File: config.mk
export PLATFORM = ihp-sg13g2
export DESIGN_NAME = sram_access_arbiter
export DESIGN_NICKNAME = d
export VERILOG_FILES = /design/src/rtl/sram_access_arbiter_pkg.sv /design/src/rtl/sram_access_arbiter_tag_fifo.sv /design/src/rtl/sram_access_arbiter.sv
export SDC_FILE = /design/constraint.sdc
export NUM_CORES = 1
export LEC_CHECK = 0
export ABC_AREA = 1
export CELL_PAD_IN_SITES_DETAIL_PLACEMENT = 2
export CELL_PAD_IN_SITES_GLOBAL_PLACEMENT = 2
export CORE_AREA = 20 20 297 300
export DETAILED_ROUTE_END_ITERATION = 16
export DIE_AREA = 0 0 317 320
export DONT_BUFFER_PORTS = 1
export GPL_TIMING_DRIVEN = 0
export PLACE_DENSITY = 0.77
export SYNTH_ARGS = -nofsm -noshare
export SYNTH_HDL_FRONTEND = slang
export SYNTH_SLANG_ARGS = --single-unit
export TNS_END_PERCENT = 5
File: constraint.sdc
create_clock -name clk -period 7.5 [get_ports clk]
set_input_delay 1.5 -clock clk [delete_from_list [all_inputs] [get_ports clk]]
set_output_delay 1.5 -clock clk [all_outputs]
set_load 0.03 [all_outputs]
File: src/rtl/sram_access_arbiter_pkg.sv
// Shared constants for the SRAM access arbiter: FSM states, requester IDs and a log2 helper.
package sram_access_arbiter_pkg;

  localparam logic IDLE     = 1'b0;
  localparam logic WAIT_ACK = 1'b1;

  localparam int NUM_REQ = 2;

  function automatic int LOG2_FUNC(input int value);
    int r;
    r = 0;
    for (int i = 0; i < 31; i++)
      if ((1 << i) < value) r = i + 1;
    return r;
  endfunction

  localparam int ID_W = LOG2_FUNC(NUM_REQ);

  localparam logic [ID_W-1:0] REQ_UPD = ID_W'(0);
  localparam logic [ID_W-1:0] REQ_SHI = ID_W'(1);

endpackage

File: src/rtl/sram_access_arbiter_tag_fifo.sv
// Small first-word-fallthrough FIFO; used to remember which requester owns each outstanding read.
module fallthrough_small_fifo_old #(
  parameter int WIDTH          = 1,
  parameter int MAX_DEPTH_BITS = 3
) (
  input  logic             clk,
  input  logic             reset,
  input  logic             wr_en,
  input  logic [WIDTH-1:0] din,
  input  logic             rd_en,
  output logic [WIDTH-1:0] dout,
  output logic             full,
  output logic             empty
);

  localparam int DEPTH = 1 << MAX_DEPTH_BITS;

  logic [WIDTH-1:0]          mem [DEPTH];
  logic [MAX_DEPTH_BITS-1:0] wr_ptr, rd_ptr;
  logic [MAX_DEPTH_BITS:0]   depth;
  logic                      push, pop;

  assign push  = wr_en & ~full;
  assign pop   = rd_en & ~empty;
  assign full  = (depth == (MAX_DEPTH_BITS+1)'(DEPTH));
  assign empty = (depth == '0);
  assign dout  = mem[rd_ptr];

  always_ff @(posedge clk or posedge reset) begin
    if (reset) begin
      wr_ptr <= '0;
      rd_ptr <= '0;
      depth  <= '0;
    end else begin
      if (push) wr_ptr <= wr_ptr + 1'b1;
      if (pop)  rd_ptr <= rd_ptr + 1'b1;
      depth <= depth + (MAX_DEPTH_BITS+1)'(push) - (MAX_DEPTH_BITS+1)'(pop);
    end
  end

  always_ff @(posedge clk)
    if (push) mem[wr_ptr] <= din;

endmodule

File: src/rtl/sram_access_arbiter.sv
// Two-requester round-robin arbiter in front of one SRAM controller port; read data is routed back
// to its owner through an in-order tag FIFO.
module sram_access_arbiter
  import sram_access_arbiter_pkg::*;
#(
  parameter int SRAM_ADDR_WIDTH = 19,
  parameter int SRAM_DATA_WIDTH = 72,
  parameter int TAG_DEPTH_BITS  = 3,
  parameter bit RR_INIT         = 1'b0
) (
  input  logic                       clk,
  input  logic                       reset,
  input  logic                       upd_rd_req,
  input  logic [SRAM_ADDR_WIDTH-1:0] upd_rd_addr,
  output logic                       upd_rd_ack,
  output logic                       upd_rd_vld,
  input  logic                       upd_wr_req,
  input  logic [SRAM_ADDR_WIDTH-1:0] upd_wr_addr,
  input  logic [SRAM_DATA_WIDTH-1:0] upd_wr_data,
  output logic                       upd_wr_ack,
  input  logic                       shi_rd_req,
  input  logic [SRAM_ADDR_WIDTH-1:0] shi_rd_addr,
  output logic                       shi_rd_ack,
  output logic                       shi_rd_vld,
  input  logic                       shi_wr_req,
  input  logic [SRAM_ADDR_WIDTH-1:0] shi_wr_addr,
  input  logic [SRAM_DATA_WIDTH-1:0] shi_wr_data,
  output logic                       shi_wr_ack,
  output logic [SRAM_DATA_WIDTH-1:0] rd_data,
  output logic                       sram_rd_req,
  output logic [SRAM_ADDR_WIDTH-1:0] sram_rd_addr,
  input  logic                       sram_rd_ack,
  input  logic [SRAM_DATA_WIDTH-1:0] sram_rd_data,
  input  logic                       sram_rd_vld,
  output logic                       sram_wr_req,
  output logic [SRAM_ADDR_WIDTH-1:0] sram_wr_addr,
  output logic [SRAM_DATA_WIDTH-1:0] sram_wr_data,
  input  logic                       sram_wr_ack,
  output logic                       orphan_err
);

  localparam int AW = SRAM_ADDR_WIDTH;
  localparam int DW = SRAM_DATA_WIDTH;

  logic [NUM_REQ-1:0]         rd_req, wr_req;
  logic [NUM_REQ-1:0][AW-1:0] rd_addr, wr_addr;
  logic [NUM_REQ-1:0][DW-1:0] wr_data;

  assign rd_req  = {shi_rd_req,  upd_rd_req};
  assign wr_req  = {shi_wr_req,  upd_wr_req};
  assign rd_addr = {shi_rd_addr, upd_rd_addr};
  assign wr_addr = {shi_wr_addr, upd_wr_addr};
  assign wr_data = {shi_wr_data, upd_wr_data};

  logic [NUM_REQ-1:0]         slot_vld, slot_wr;
  logic [NUM_REQ-1:0][AW-1:0] slot_addr;
  logic [NUM_REQ-1:0][DW-1:0] slot_data;

  logic                state_q, state_d;
  logic [ID_W-1:0]     rr, cur_id, grant_id;
  logic                cur_wr, grant_vld, done;
  logic [NUM_REQ-1:0]  eligible, rd_ack_d, wr_ack_d, rd_ack_q, wr_ack_q;
  logic                tag_full, tag_empty;
  logic [ID_W-1:0]     tag_head;

  // Reads need a free tag entry before issue; writes never wait on the FIFO.
  assign eligible = slot_vld & (slot_wr | {NUM_REQ{~tag_full}});
  assign done     = (state_q == WAIT_ACK) & (cur_wr ? sram_wr_ack : sram_rd_ack);

  // Pending slots: load only when empty, write wins over a simultaneous read.
  always_ff @(posedge clk or posedge reset) begin
    if (reset) begin
      slot_vld  <= '0;
      slot_wr   <= '0;
      slot_addr <= '0;
      slot_data <= '0;
    end else begin
      for (int i = 0; i < NUM_REQ; i++) begin
        if (!slot_vld[i] && (rd_req[i] || wr_req[i])) begin
          slot_vld[i]  <= 1'b1;
          slot_wr[i]   <= wr_req[i];
          slot_addr[i] <= wr_req[i] ? wr_addr[i] : rd_addr[i];
          slot_data[i] <= wr_data[i];
        end else if (done && (cur_id == ID_W'(i))) begin
          slot_vld[i]  <= 1'b0;
        end
      end
    end
  end

  always_ff @(posedge clk or posedge reset)
    if (reset) state_q <= IDLE;
    else       state_q <= state_d;

  always_comb begin
    state_d   = state_q;
    grant_vld = 1'b0;
    grant_id  = rr;
    case (state_q)
      IDLE: if (|eligible) begin
        grant_vld = 1'b1;
        grant_id  = (&eligible) ? rr : (eligible[REQ_SHI] ? REQ_SHI : REQ_UPD);
        state_d   = WAIT_ACK;
      end
      default: if (done) state_d = IDLE;
    endcase
  end

  always_comb begin
    rd_ack_d = '0;
    wr_ack_d = '0;
    if (done) begin
      if (cur_wr) wr_ack_d[cur_id] = 1'b1;
      else        rd_ack_d[cur_id] = 1'b1;
    end
  end

  always_ff @(posedge clk or posedge reset) begin
    if (reset) begin
      sram_rd_req  <= 1'b0;
      sram_wr_req  <= 1'b0;
      sram_rd_addr <= '0;
      sram_wr_addr <= '0;
      sram_wr_data <= '0;
      cur_id       <= REQ_UPD;
      cur_wr       <= 1'b0;
      rr           <= ID_W'(RR_INIT);
      rd_ack_q     <= '0;
      wr_ack_q     <= '0;
      orphan_err   <= 1'b0;
    end else begin
      sram_rd_req <= grant_vld & ~slot_wr[grant_id];
      sram_wr_req <= grant_vld &  slot_wr[grant_id];
      if (grant_vld) begin
        cur_id <= grant_id;
        cur_wr <= slot_wr[grant_id];
        if (slot_wr[grant_id]) begin
          sram_wr_addr <= slot_addr[grant_id];
          sram_wr_data <= slot_data[grant_id];
        end else begin
          sram_rd_addr <= slot_addr[grant_id];
        end
      end
      rd_ack_q <= rd_ack_d;
      wr_ack_q <= wr_ack_d;
      if (done) rr <= ~cur_id;
      if (sram_rd_vld && tag_empty) orphan_err <= 1'b1;
    end
  end

  fallthrough_small_fifo_old #(
    .WIDTH          (ID_W),
    .MAX_DEPTH_BITS (TAG_DEPTH_BITS)
  ) u_tag_fifo (
    .clk   (clk),
    .reset (reset),
    .wr_en (done & ~cur_wr),
    .din   (cur_id),
    .rd_en (sram_rd_vld),
    .dout  (tag_head),
    .full  (tag_full),
    .empty (tag_empty)
  );

  assign rd_data    = sram_rd_data;
  assign upd_rd_vld = sram_rd_vld & ~tag_empty & (tag_head == REQ_UPD);
  assign shi_rd_vld = sram_rd_vld & ~tag_empty & (tag_head == REQ_SHI);
  assign upd_rd_ack = rd_ack_q[REQ_UPD];
  assign shi_rd_ack = rd_ack_q[REQ_SHI];
  assign upd_wr_ack = wr_ack_q[REQ_UPD];
  assign shi_wr_ack = wr_ack_q[REQ_SHI];

endmodule

==> results of run 1 <==
-- per-stage QoR --
stage	std cells	setup TNS, ns	worst slack (ns)	power [mW]
6_report	1768	0	4.05	7.90
4_1_cts	1768	0	4.02	7.96
3_3_place_gp	1554	-550.03	-1.93	6.17
5_1_grt	1768	0	4.01	8.32
3_5_place_dp	1710	0	4.03	6.38
2_1_floorplan	1554	0	0.449	5.47
-- metal layers --
layer / global-route usage (%) / routed length, um / vias to the layer above / share of wire (%)
Metal1: - / - / 5734 / -
Metal2: 25.8 / 44100 / 5673 / 53
Metal3: 16.7 / 37000 / 132 / 45
Metal4: 0.264 / 1810 / 0 / 2.2
Metal5: 0 / 0 / - / 0
-- layout make-up --
cell class | count | area, um^2 | area share [%]
buffer | 178 | 1520 | 4.93
inverter | 27 | 149 | 0.481
sequential | 325 | 15900 | 51.5
tie | 8 | 58.1 | 0.188
multi-input combinational | 1016 | 9740 | 31.5
clock buffer | 58 | 2410 | 7.80
timing repair buffer | 156 | 1130 | 3.66
-- worst max path at each step --
stage | slack [ns] | cells past startpoint | to | from
global placement | -1.93 | 1 | sram_wr_data[26] | reset
detailed placement | 4.03 | 2 | upd_rd_vld | sram_rd_vld
finish | 4.05 | 2 | upd_rd_vld | sram_rd_vld
CTS | 4.02 | 2 | upd_rd_vld | sram_rd_vld
global route | 4.01 | 2 | upd_rd_vld | sram_rd_vld
floorplan | 0.45 | 1 | cur_id | reset
-- logic make-up (layout without fill, tap and decap cells) --
family,Yosys count,count (layout),share of synthesized area [%]
flops,325,325,58.2
mux,144,144,9.55
other cells,1,8,0.0265
simple gates,758,758,22.1
buf+inv,205,419,6.12
compound gates,103,103,3.43
xor+xnor,11,11,0.584
-- power breakdown --
part	internal, mW	switching [mW]
clock	1.02	0.539
combinational	0.920	1.38
sequential	3.48	0.561
total	5.42	2.48
-- cell usage in the layout, fill, tap and decap left out, drive strengths merged --
cell    count
o21ai      95
nor2b       3
nand3b      1
nand2b     46
a21o        1
inv        27
nor2       14
xor2        2
buf       392
dfrbpq    325
nand4       2
tiehi       8
nor3        1
mux2      144
nand3     220
a21oi       7
xnor2       9
nand2     471
-- sequential cells by signal, summed over array words and instances, names as in the netlist --
register	count
cur_id	1
slot_addr	38
slot_vld	2
sram_wr_data	72
state_q	1
sram_rd_addr	19
sram_wr_req	1
u_tag_fifo.depth	4
orphan_err	1
slot_data	144
u_tag_fifo.wr_ptr	3
sram_rd_req	1
sram_wr_addr	19
rr	1
u_tag_fifo.mem	8
cur_wr	1
u_tag_fifo.rd_ptr	3
rd_ack_q	2
wr_ack_q	2
slot_wr	2
==> results.py, run 1 <==
metrics = {
    "logic_synthesis": {
        "synth_common_cells": "nand2_1, dfrbpq_1, nand3_1",
        "syn_area_um2": 27300,
        "synth_cell_type_count": 24,
        "synth_warnings": 1,
        "synth_largest_area_cell": "dfrbpq_1",
        "synthTopCellsByArea": "dfrbpq_1, nand2_1, mux2_1",
        "yosysSeqAreaShare_pct": 58.2,
        "yosys_most_used_dff": "dfrbpq_1",
        "synth.most_common_cell": "nand2_1",
        "synth_top_area_share_pct": 58.2,
        "ys_ff_latch": 325,
        "avgSynthCellArea_um2": 17.7,
        "synth_cells": 1547,
    },
    "timing": {
        "fin_worst_skew_ns": 0.00730,
        "period_share_pct": 46.0,
        "hold_viol_final": 0,
        "relSlewSlack_pct": 82.8,
        "worstMarginPinSlew_ns": 0.431,
        "period_minus_slack_ns": 3.45,
        "whs_ns": 0.287,
        "drv_fanout": 0,
        "fmax_mhz": 290,
        "rsz0062_at_grt": "no",
        "finalSetupViolCount": 0,
        "slew_violations": 0,
    },
    "worst_hold_path": {
        "hold-path-endpoint": "slot_addr[28]",
        "hp-start": "slot_addr[28]",
        "hold-path-cell-count": 2,
        "hold_class": "flop to flop",
    },
    "floorplan": {
        "fp-row-count": 73,
        "core_area_um2": 76300,
        "initial_utilization_pct": 35.8,
        "ios": 492,
        "die_width_um": 317,
        "taps": 0,
        "die_h_um": 320,
        "dieArea_um2": 101000,
    },
    "clocking": {
        "cts_tree": "done",
        "cts-htree-levels": 3,
        "clock_path_buffers": 3,
        "insertion_delay_ns": 0.34,
        "cts_made_buffers": 50,
        "postCtsResizedCells": 0,
        "clockRootBuffer": "buf_8",
        "ctsHoldBuffers": 0,
        "postCtsSetupBuffers": 0,
        "clkSlewWorstSetupHoldPaths_ns": 0.03,
        "cts_sinks": 325,
    },
    "critical_path": {
        "cp_data_arrival_time_ns": 1.95,
        "cp_num_buf_inv": 0,
        "timing.rr.end": "sram_wr_data[0]",
        "rrSetupSlack_ns": 5.39,
        "end_kind": "primary output",
        "rr_startpoint": "u_tag_fifo.depth[1]",
        "rr_worst_depth": 13,
        "slowest_stage": "nor2b_1",
        "path_cells": "nand2_1 > nor2b_1",
        "start_kind": "input pin",
        "cp_max_fo": 6,
        "cp.required_ns": 6.00,
        "path_delay_family": "simple AND/OR/NAND/NOR gates",
        "slowest_delay_ns": 0.30,
        "critPathKind": "input pin to primary output",
    },
    "finish": {
        "finish.instance_area_um2": 30900,
        "final_util_pct": 40.6,
        "antenna_cells": 0,
        "final_nets": 2063,
        "syn_to_final_growth_pct": 13.2,
        "drive_gt1_share_pct": 6.96,
        "fill_cells": 4924,
    },
    "job": {
        "cap_violations": 0,
    },
    "detailed_routing": {
        "drc": 0,
        "drt-vias-per-instance": 6.53,
        "drtIter0Drc": 499,
        "drt-wirelength-per-cell_um": 46.9,
        "drt-pass1-iter-count": 4,
        "antenna_left": 0,
        "vias": 11539,
        "routed_wl_mm": 83.0,
    },
    "global_route": {
        "grt_pass1_wl_mm": 117,
        "grt_antenna_before_repair": 0,
        "grt_usage_pct": 10.5,
        "grt_max_degree": 9,
        "grt_pass1_vias": 12896,
        "gr-total-overflow": 0,
    },
    "run_status": {
        "outcome": "finished clean",
    },
    "place": {
        "gp_congestion": 0.609,
        "io_buffers": 0,
        "hpwl_mm": 68.2,
        "place_area_um2": 28500,
    },
    "power_and_ir_drop": {
        "power_leakage_nw": 2990,
        "power.density_nw_per_um2": 255,
        "peakVddDrop_mv": 7.39,
    },
}
Note: power is estimated with default switching activity, not from simulation.
==> run 2: changes to the inputs <==
- clock period: 7.5 -> 3.1 ns (I/O delays scaled with it)
==> results.py, run 2 (same netlist as run 1, synthesis figures left out) <==
metrics = {
    "run_status": {
        "outcome": "finished clean",
    },
    "detailed_routing": {
        "drt-vias-per-instance": 6.50,
        "vias": 11493,
        "drt-wirelength-per-cell_um": 46.4,
        "drt-pass1-iter-count": 4,
        "drc": 0,
        "drtIter0Drc": 450,
        "routed_wl_mm": 82.0,
        "antenna_left": 0,
    },
    "floorplan": {
        "ios": 492,
        "initial_utilization_pct": 35.8,
        "die_h_um": 320,
        "dieArea_um2": 101000,
        "core_area_um2": 76300,
        "die_width_um": 317,
        "fp-row-count": 73,
        "taps": 0,
    },
    "critical_path": {
        "slowest_stage": "buf_1",
        "end_kind": "flop",
        "slowest_delay_ns": 0.30,
        "cp_data_arrival_time_ns": 2.37,
        "critPathKind": "flop to flop",
        "cp_max_fo": 8,
        "cp_num_buf_inv": 5,
        "path_delay_family": "buffers and inverters",
        "path_cells": "nor2_2 > nand3_1 > a21oi_1 > nand2_2 > nand2_2 > nand2_2 > nand3_1 > buf_2 > buf_8 > buf_1 > buf_4 > buf_1 > nand2_1 > nand2_1",
        "start_kind": "flop",
        "cp.required_ns": 3.32,
        "cpMostUsedCell": "nand2_2",
    },
    "timing": {
        "slew_violations": 0,
        "whs_ns": 0.289,
        "period_share_pct": 69.3,
        "drv_fanout": 0,
        "rsz0062_at_grt": "no",
        "totalNegativeSetupSlack_ns": 0,
        "fin_worst_skew_ns": 0.0128,
        "worstMarginPinSlew_ns": 0.499,
        "period_minus_slack_ns": 2.15,
        "hold_viol_final": 0,
        "relSlewSlack_pct": 80.1,
        "finalSetupViolCount": 0,
        "fmax_mhz": 465,
    },
    "clocking": {
        "insertion_delay_ns": 0.34,
        "postCtsResizedCells": 0,
        "clock_path_buffers": 3,
        "clockRootBuffer": "buf_8",
        "cts_sinks": 325,
        "clkSlewWorstSetupHoldPaths_ns": 0.03,
        "postCtsSetupBuffers": 0,
        "cts_made_buffers": 50,
        "ctsHoldBuffers": 0,
        "cts-htree-levels": 3,
        "cts_tree": "done",
    },
    "finish": {
        "final_nets": 2062,
        "layout_common_cells": "nand2_1, dfrbpq_1, buf_1",
        "final_cells": 1767,
        "drive_gt1_share_pct": 7.02,
        "final_common_cell": "nand2_1",
        "largest_reg_flops": 144,
        "regMostFlops": "slot_data",
        "antenna_cells": 0,
        "syn_to_final_growth_pct": 13.1,
        "finish.instance_area_um2": 30900,
        "final_util_pct": 40.6,
        "reg_top3": "slot_data x144, sram_wr_data x72, slot_addr x38",
    },
    "worst_hold_path": {
        "hold_class": "flop to flop",
    },
    "place": {
        "place_area_um2": 28500,
        "io_buffers": 0,
        "dp_cells": 1709,
        "gp_congestion": 0.607,
        "hpwl_mm": 67.5,
    },
    "power_and_ir_drop": {
        "power_leakage_nw": 2990,
        "power.density_nw_per_um2": 617,
        "peakVddDrop_mv": 14.7,
    },
    "global_route": {
        "grt_antenna_before_repair": 0,
        "grt_pass1_vias": 12779,
        "grt_usage_pct": 10.3,
        "gr-total-overflow": 0,
        "grt_pass1_wl_mm": 115,
        "grt_max_degree": 9,
    },
    "job": {
        "cap_violations": 0,
    },
}
-- run 2: cell types whose count changed in the layout (fill, tap and decap cells not counted), sizes merged --
cell,change
buf,-1
-- run 2: worst reg2reg max path: cells and delay by family (launching register included) --
kind | cells | stage delay [ns]
compound gates | 1 | 0.12
simple gates | 8 | 0.74
flops | 1 | 0.22
buf+inv | 5 | 0.95
-- run 2: final timing paths --
| path | start | endpoint | slack, ns | cells past startpoint |
|---|---|---|---|---|
| max in group asynchronous | reset | sram_rd_addr[7] | 1.36 | 6 |
| max | u_tag_fifo.depth[1] | sram_wr_data[71] | 0.95 | 14 |
| min in group asynchronous | reset | sram_wr_req | 0.89 | 3 |
| min | slot_addr[22] | slot_addr[22] | 0.29 | 2 |
| min reg2reg | slot_addr[22] | slot_addr[22] | 0.29 | 2 |
| max reg2reg | u_tag_fifo.depth[1] | sram_wr_data[71] | 0.95 | 14 |
-- run 2: layout make-up --
| type | instances | area (um^2) |
|---|---|---|
| repair buffers | 155 | 1120 |
| tie cells | 8 | 58.1 |
| fillers | 4923 | 45400 |
| inverters | 27 | 154 |
| plain buffers | 178 | 1520 |
| flip-flops and latches | 325 | 15900 |
| multi-input cells | 1016 | 9740 |
| clock buffers | 58 | 2410 |
-- run 2: stage by stage --
stage | setup WS, ns | total power, mW
6_report | 0.951 | 19.1
5_1_grt | 0.728 | 20.1
4_1_cts | 0.906 | 19.2
3_5_place_dp | 0.573 | 15.4
3_3_place_gp | 0.133 | 14.8
2_1_floorplan | 0.892 | 13.1
-- run 2: per-layer routing --
layer | up-vias | routed length, um | GRT usage [%]
Metal5 | - | 0 | 0
Metal4 | 0 | 1270 | 0.122
Metal3 | 131 | 36200 | 16.4
Metal2 | 5629 | 44600 | 25.8
Metal1 | 5733 | - | -
-- run 2: report_power, final --
| group | internal (mW) | switching (mW) |
|---|---|---|
| registers | 8.42 | 1.36 |
| logic | 2.23 | 3.30 |
| clock network | 2.47 | 1.30 |
| total | 13.1 | 5.96 |
==> run 3: changes to the inputs <==
- CORE_AREA: 20 20 297 300 -> 20 20 283 286
- DIE_AREA: 0 0 317 320 -> 0 0 303 306
- PLACE_DENSITY: 0.77 -> 0.81
- clock period: 3.1 -> 2 ns (I/O delays scaled with it)
==> results.py, run 3 (same netlist as run 1, synthesis figures left out) <==
metrics = {
    "finish": {
        "largest_reg_flops": 144,
        "fill_cells": 4280,
        "final_nets": 2059,
        "regMostFlops": "slot_data",
        "reg_top3": "slot_data x144, sram_wr_data x72, slot_addr x38",
        "final_common_cell": "nand2_1",
        "final_cells": 1764,
        "drive_gt1_share_pct": 8.05,
        "syn_to_final_growth_pct": 13.3,
        "antenna_cells": 0,
        "finish.instance_area_um2": 31000,
        "layout_common_cells": "nand2_1, dfrbpq_1, buf_1",
    },
    "timing": {
        "period_share_pct": 92.8,
        "finalSetupViolCount": 0,
        "period_minus_slack_ns": 1.86,
        "totalNegativeSetupSlack_ns": 0,
        "rsz0062_at_grt": "no",
        "worstMarginPinSlew_ns": 0.314,
        "fin_worst_skew_ns": 0.0115,
        "hold_viol_final": 0,
        "slew_violations": 0,
        "drv_fanout": 0,
        "relSlewSlack_pct": 87.5,
        "whs_ns": 0.174,
        "fmax_mhz": 539,
    },
    "critical_path": {
        "cpMostUsedCell": "nand2_1",
        "slowest_stage": "dfrbpq_1",
        "cp_num_buf_inv": 4,
        "path_delay_family": "simple AND/OR/NAND/NOR gates",
        "rrSetupSlack_ns": 0.14,
        "cp_data_arrival_time_ns": 2.07,
        "cp_max_fo": 8,
        "rr_worst_depth": 13,
        "timing.rr.end": "sram_wr_addr[11]",
        "critPathCapture": "sram_wr_addr[11]",
        "rr_startpoint": "u_tag_fifo.depth[1]",
        "cp.depth": 13,
        "cp.required_ns": 2.22,
        "cp-startpoint": "u_tag_fifo.depth[1]",
        "path_cells": "nor2_2 > nand3_1 > nand2_1 > nand2_1 > nand2_2 > buf_2 > buf_4 > buf_2 > buf_1 > nand3_1 > nand2_1 > nand3_1 > nand2_1",
        "slowest_delay_ns": 0.22,
        "end_kind": "flop",
        "start_kind": "flop",
        "critPathKind": "flop to flop",
    },
    "global_route": {
        "busiest_layer": "Metal2",
        "grt_pass1_wl_mm": 114,
        "grt_pass1_vias": 12777,
        "grt_usage_pct": 11.1,
        "metal4_usage_pct": 0.116,
        "use_metal3_pct": 17.7,
        "gr-total-overflow": 0,
        "grt_max_degree": 11,
        "grt_antenna_before_repair": 0,
        "use_metal2_pct": 27.8,
    },
    "detailed_routing": {
        "drt-wirelength-per-cell_um": 45.5,
        "drt-pass1-iter-count": 4,
        "routed_wl_mm": 80.2,
        "antenna_left": 0,
        "vias": 11524,
        "metal4RoutedLength_mm": 1.29,
        "wl_metal3_mm": 35.7,
        "drc": 0,
        "drt-vias-per-instance": 6.53,
        "drtIter0Drc": 603,
        "wl_metal2_mm": 43.2,
    },
    "place": {
        "gp_congestion": 0.608,
        "io_buffers": 0,
        "place_area_um2": 28500,
        "hpwl_mm": 65.7,
        "dp_cells": 1705,
    },
    "power_and_ir_drop": {
        "power_leakage_nw": 2500,
        "power.density_nw_per_um2": 958,
        "peakVddDrop_mv": 14.6,
    },
    "run_status": {
        "outcome": "finished clean",
    },
    "floorplan": {
        "core_area_um2": 68500,
        "fp-row-count": 69,
        "initial_utilization_pct": 39.9,
        "dieArea_um2": 92700,
        "taps": 0,
        "die_width_um": 303,
        "ios": 492,
        "die_h_um": 306,
    },
    "clocking": {
        "clkSlewWorstSetupHoldPaths_ns": 0.03,
        "cts_tree": "done",
        "insertion_delay_ns": 0.34,
        "clockRootBuffer": "buf_8",
        "cts_sinks": 325,
        "clock_path_buffers": 3,
        "postCtsSetupBuffers": 0,
        "cts-htree-levels": 3,
        "cts_made_buffers": 50,
    },
    "worst_hold_path": {
        "hold_class": "input pin to flop",
    },
    "job": {
        "cap_violations": 0,
    },
}
==> run 3: changes by cell type in the layout (fill, tap and decap cells not counted) <==
cell   delta
buf_2    +13
buf_1    -21
buf_4     +5
==> run 3: power by group <==
group	internal (mW)	switching (mW)	total [mW]
registers	13.1	2.13	15.2
logic	3.52	5.12	8.64
clock network	3.83	2.02	5.85
==> run 3: area by class of cell <==
type / count / area, um^2 / share of cell area [%]
tie cells: 8 / 58.1 / 0.187
clock buffers: 58 / 2410 / 7.79
plain buffers: 178 / 1520 / 4.92
flip-flops and latches: 325 / 15900 / 51.4
repair buffers: 152 / 1160 / 3.75
inverters: 27 / 154 / 0.498
multi-input cells: 1016 / 9740 / 31.5
==> run 3: layer usage <==
metal | vias to the layer above | share of wire, %
Metal1 | 5733 | -
Metal2 | 5656 | 54
Metal3 | 135 | 45
Metal4 | 0 | 1.6
Metal5 | - | 0
==> run 3: worst min path at each step <==
| stage | start | end | slack, ns | depth (start not counted) |
|---|---|---|---|---|
| finish | sram_rd_vld | orphan_err | 0.17 | 2 |
| global route | shi_wr_data[17] | slot_data[89] | 0.14 | 1 |
| CTS | sram_rd_vld | orphan_err | 0.15 | 2 |
| detailed placement | slot_addr[34] | slot_addr[34] | 0.28 | 2 |
| global placement | slot_addr[33] | slot_addr[33] | 0.28 | 2 |
| floorplan | u_tag_fifo.mem[0] | u_tag_fifo.mem[0] | 0.27 | 2 |
==> run 3: what timing repair did <==
item                       4_1_cts  5_1_grt
hold buffers                     0        0
setup endpoints to repair      104      101
gates resized for setup          6       17
==> run 3: through the flow <==
| stage | utilization, % | worst slack, ns | power, mW |
|---|---|---|---|
| after global placement | 40.0 | -0.680 | 22.8 |
| after detailed placement | 41.6 | -0.300 | 23.8 |
| after floorplan | - | 0.0123 | 20.3 |
| final | 45.2 | 0.144 | 29.7 |
| after global routing | 45.2 | 0.00280 | 31.2 |
| after CTS | 45.2 | 0.0398 | 29.8 |
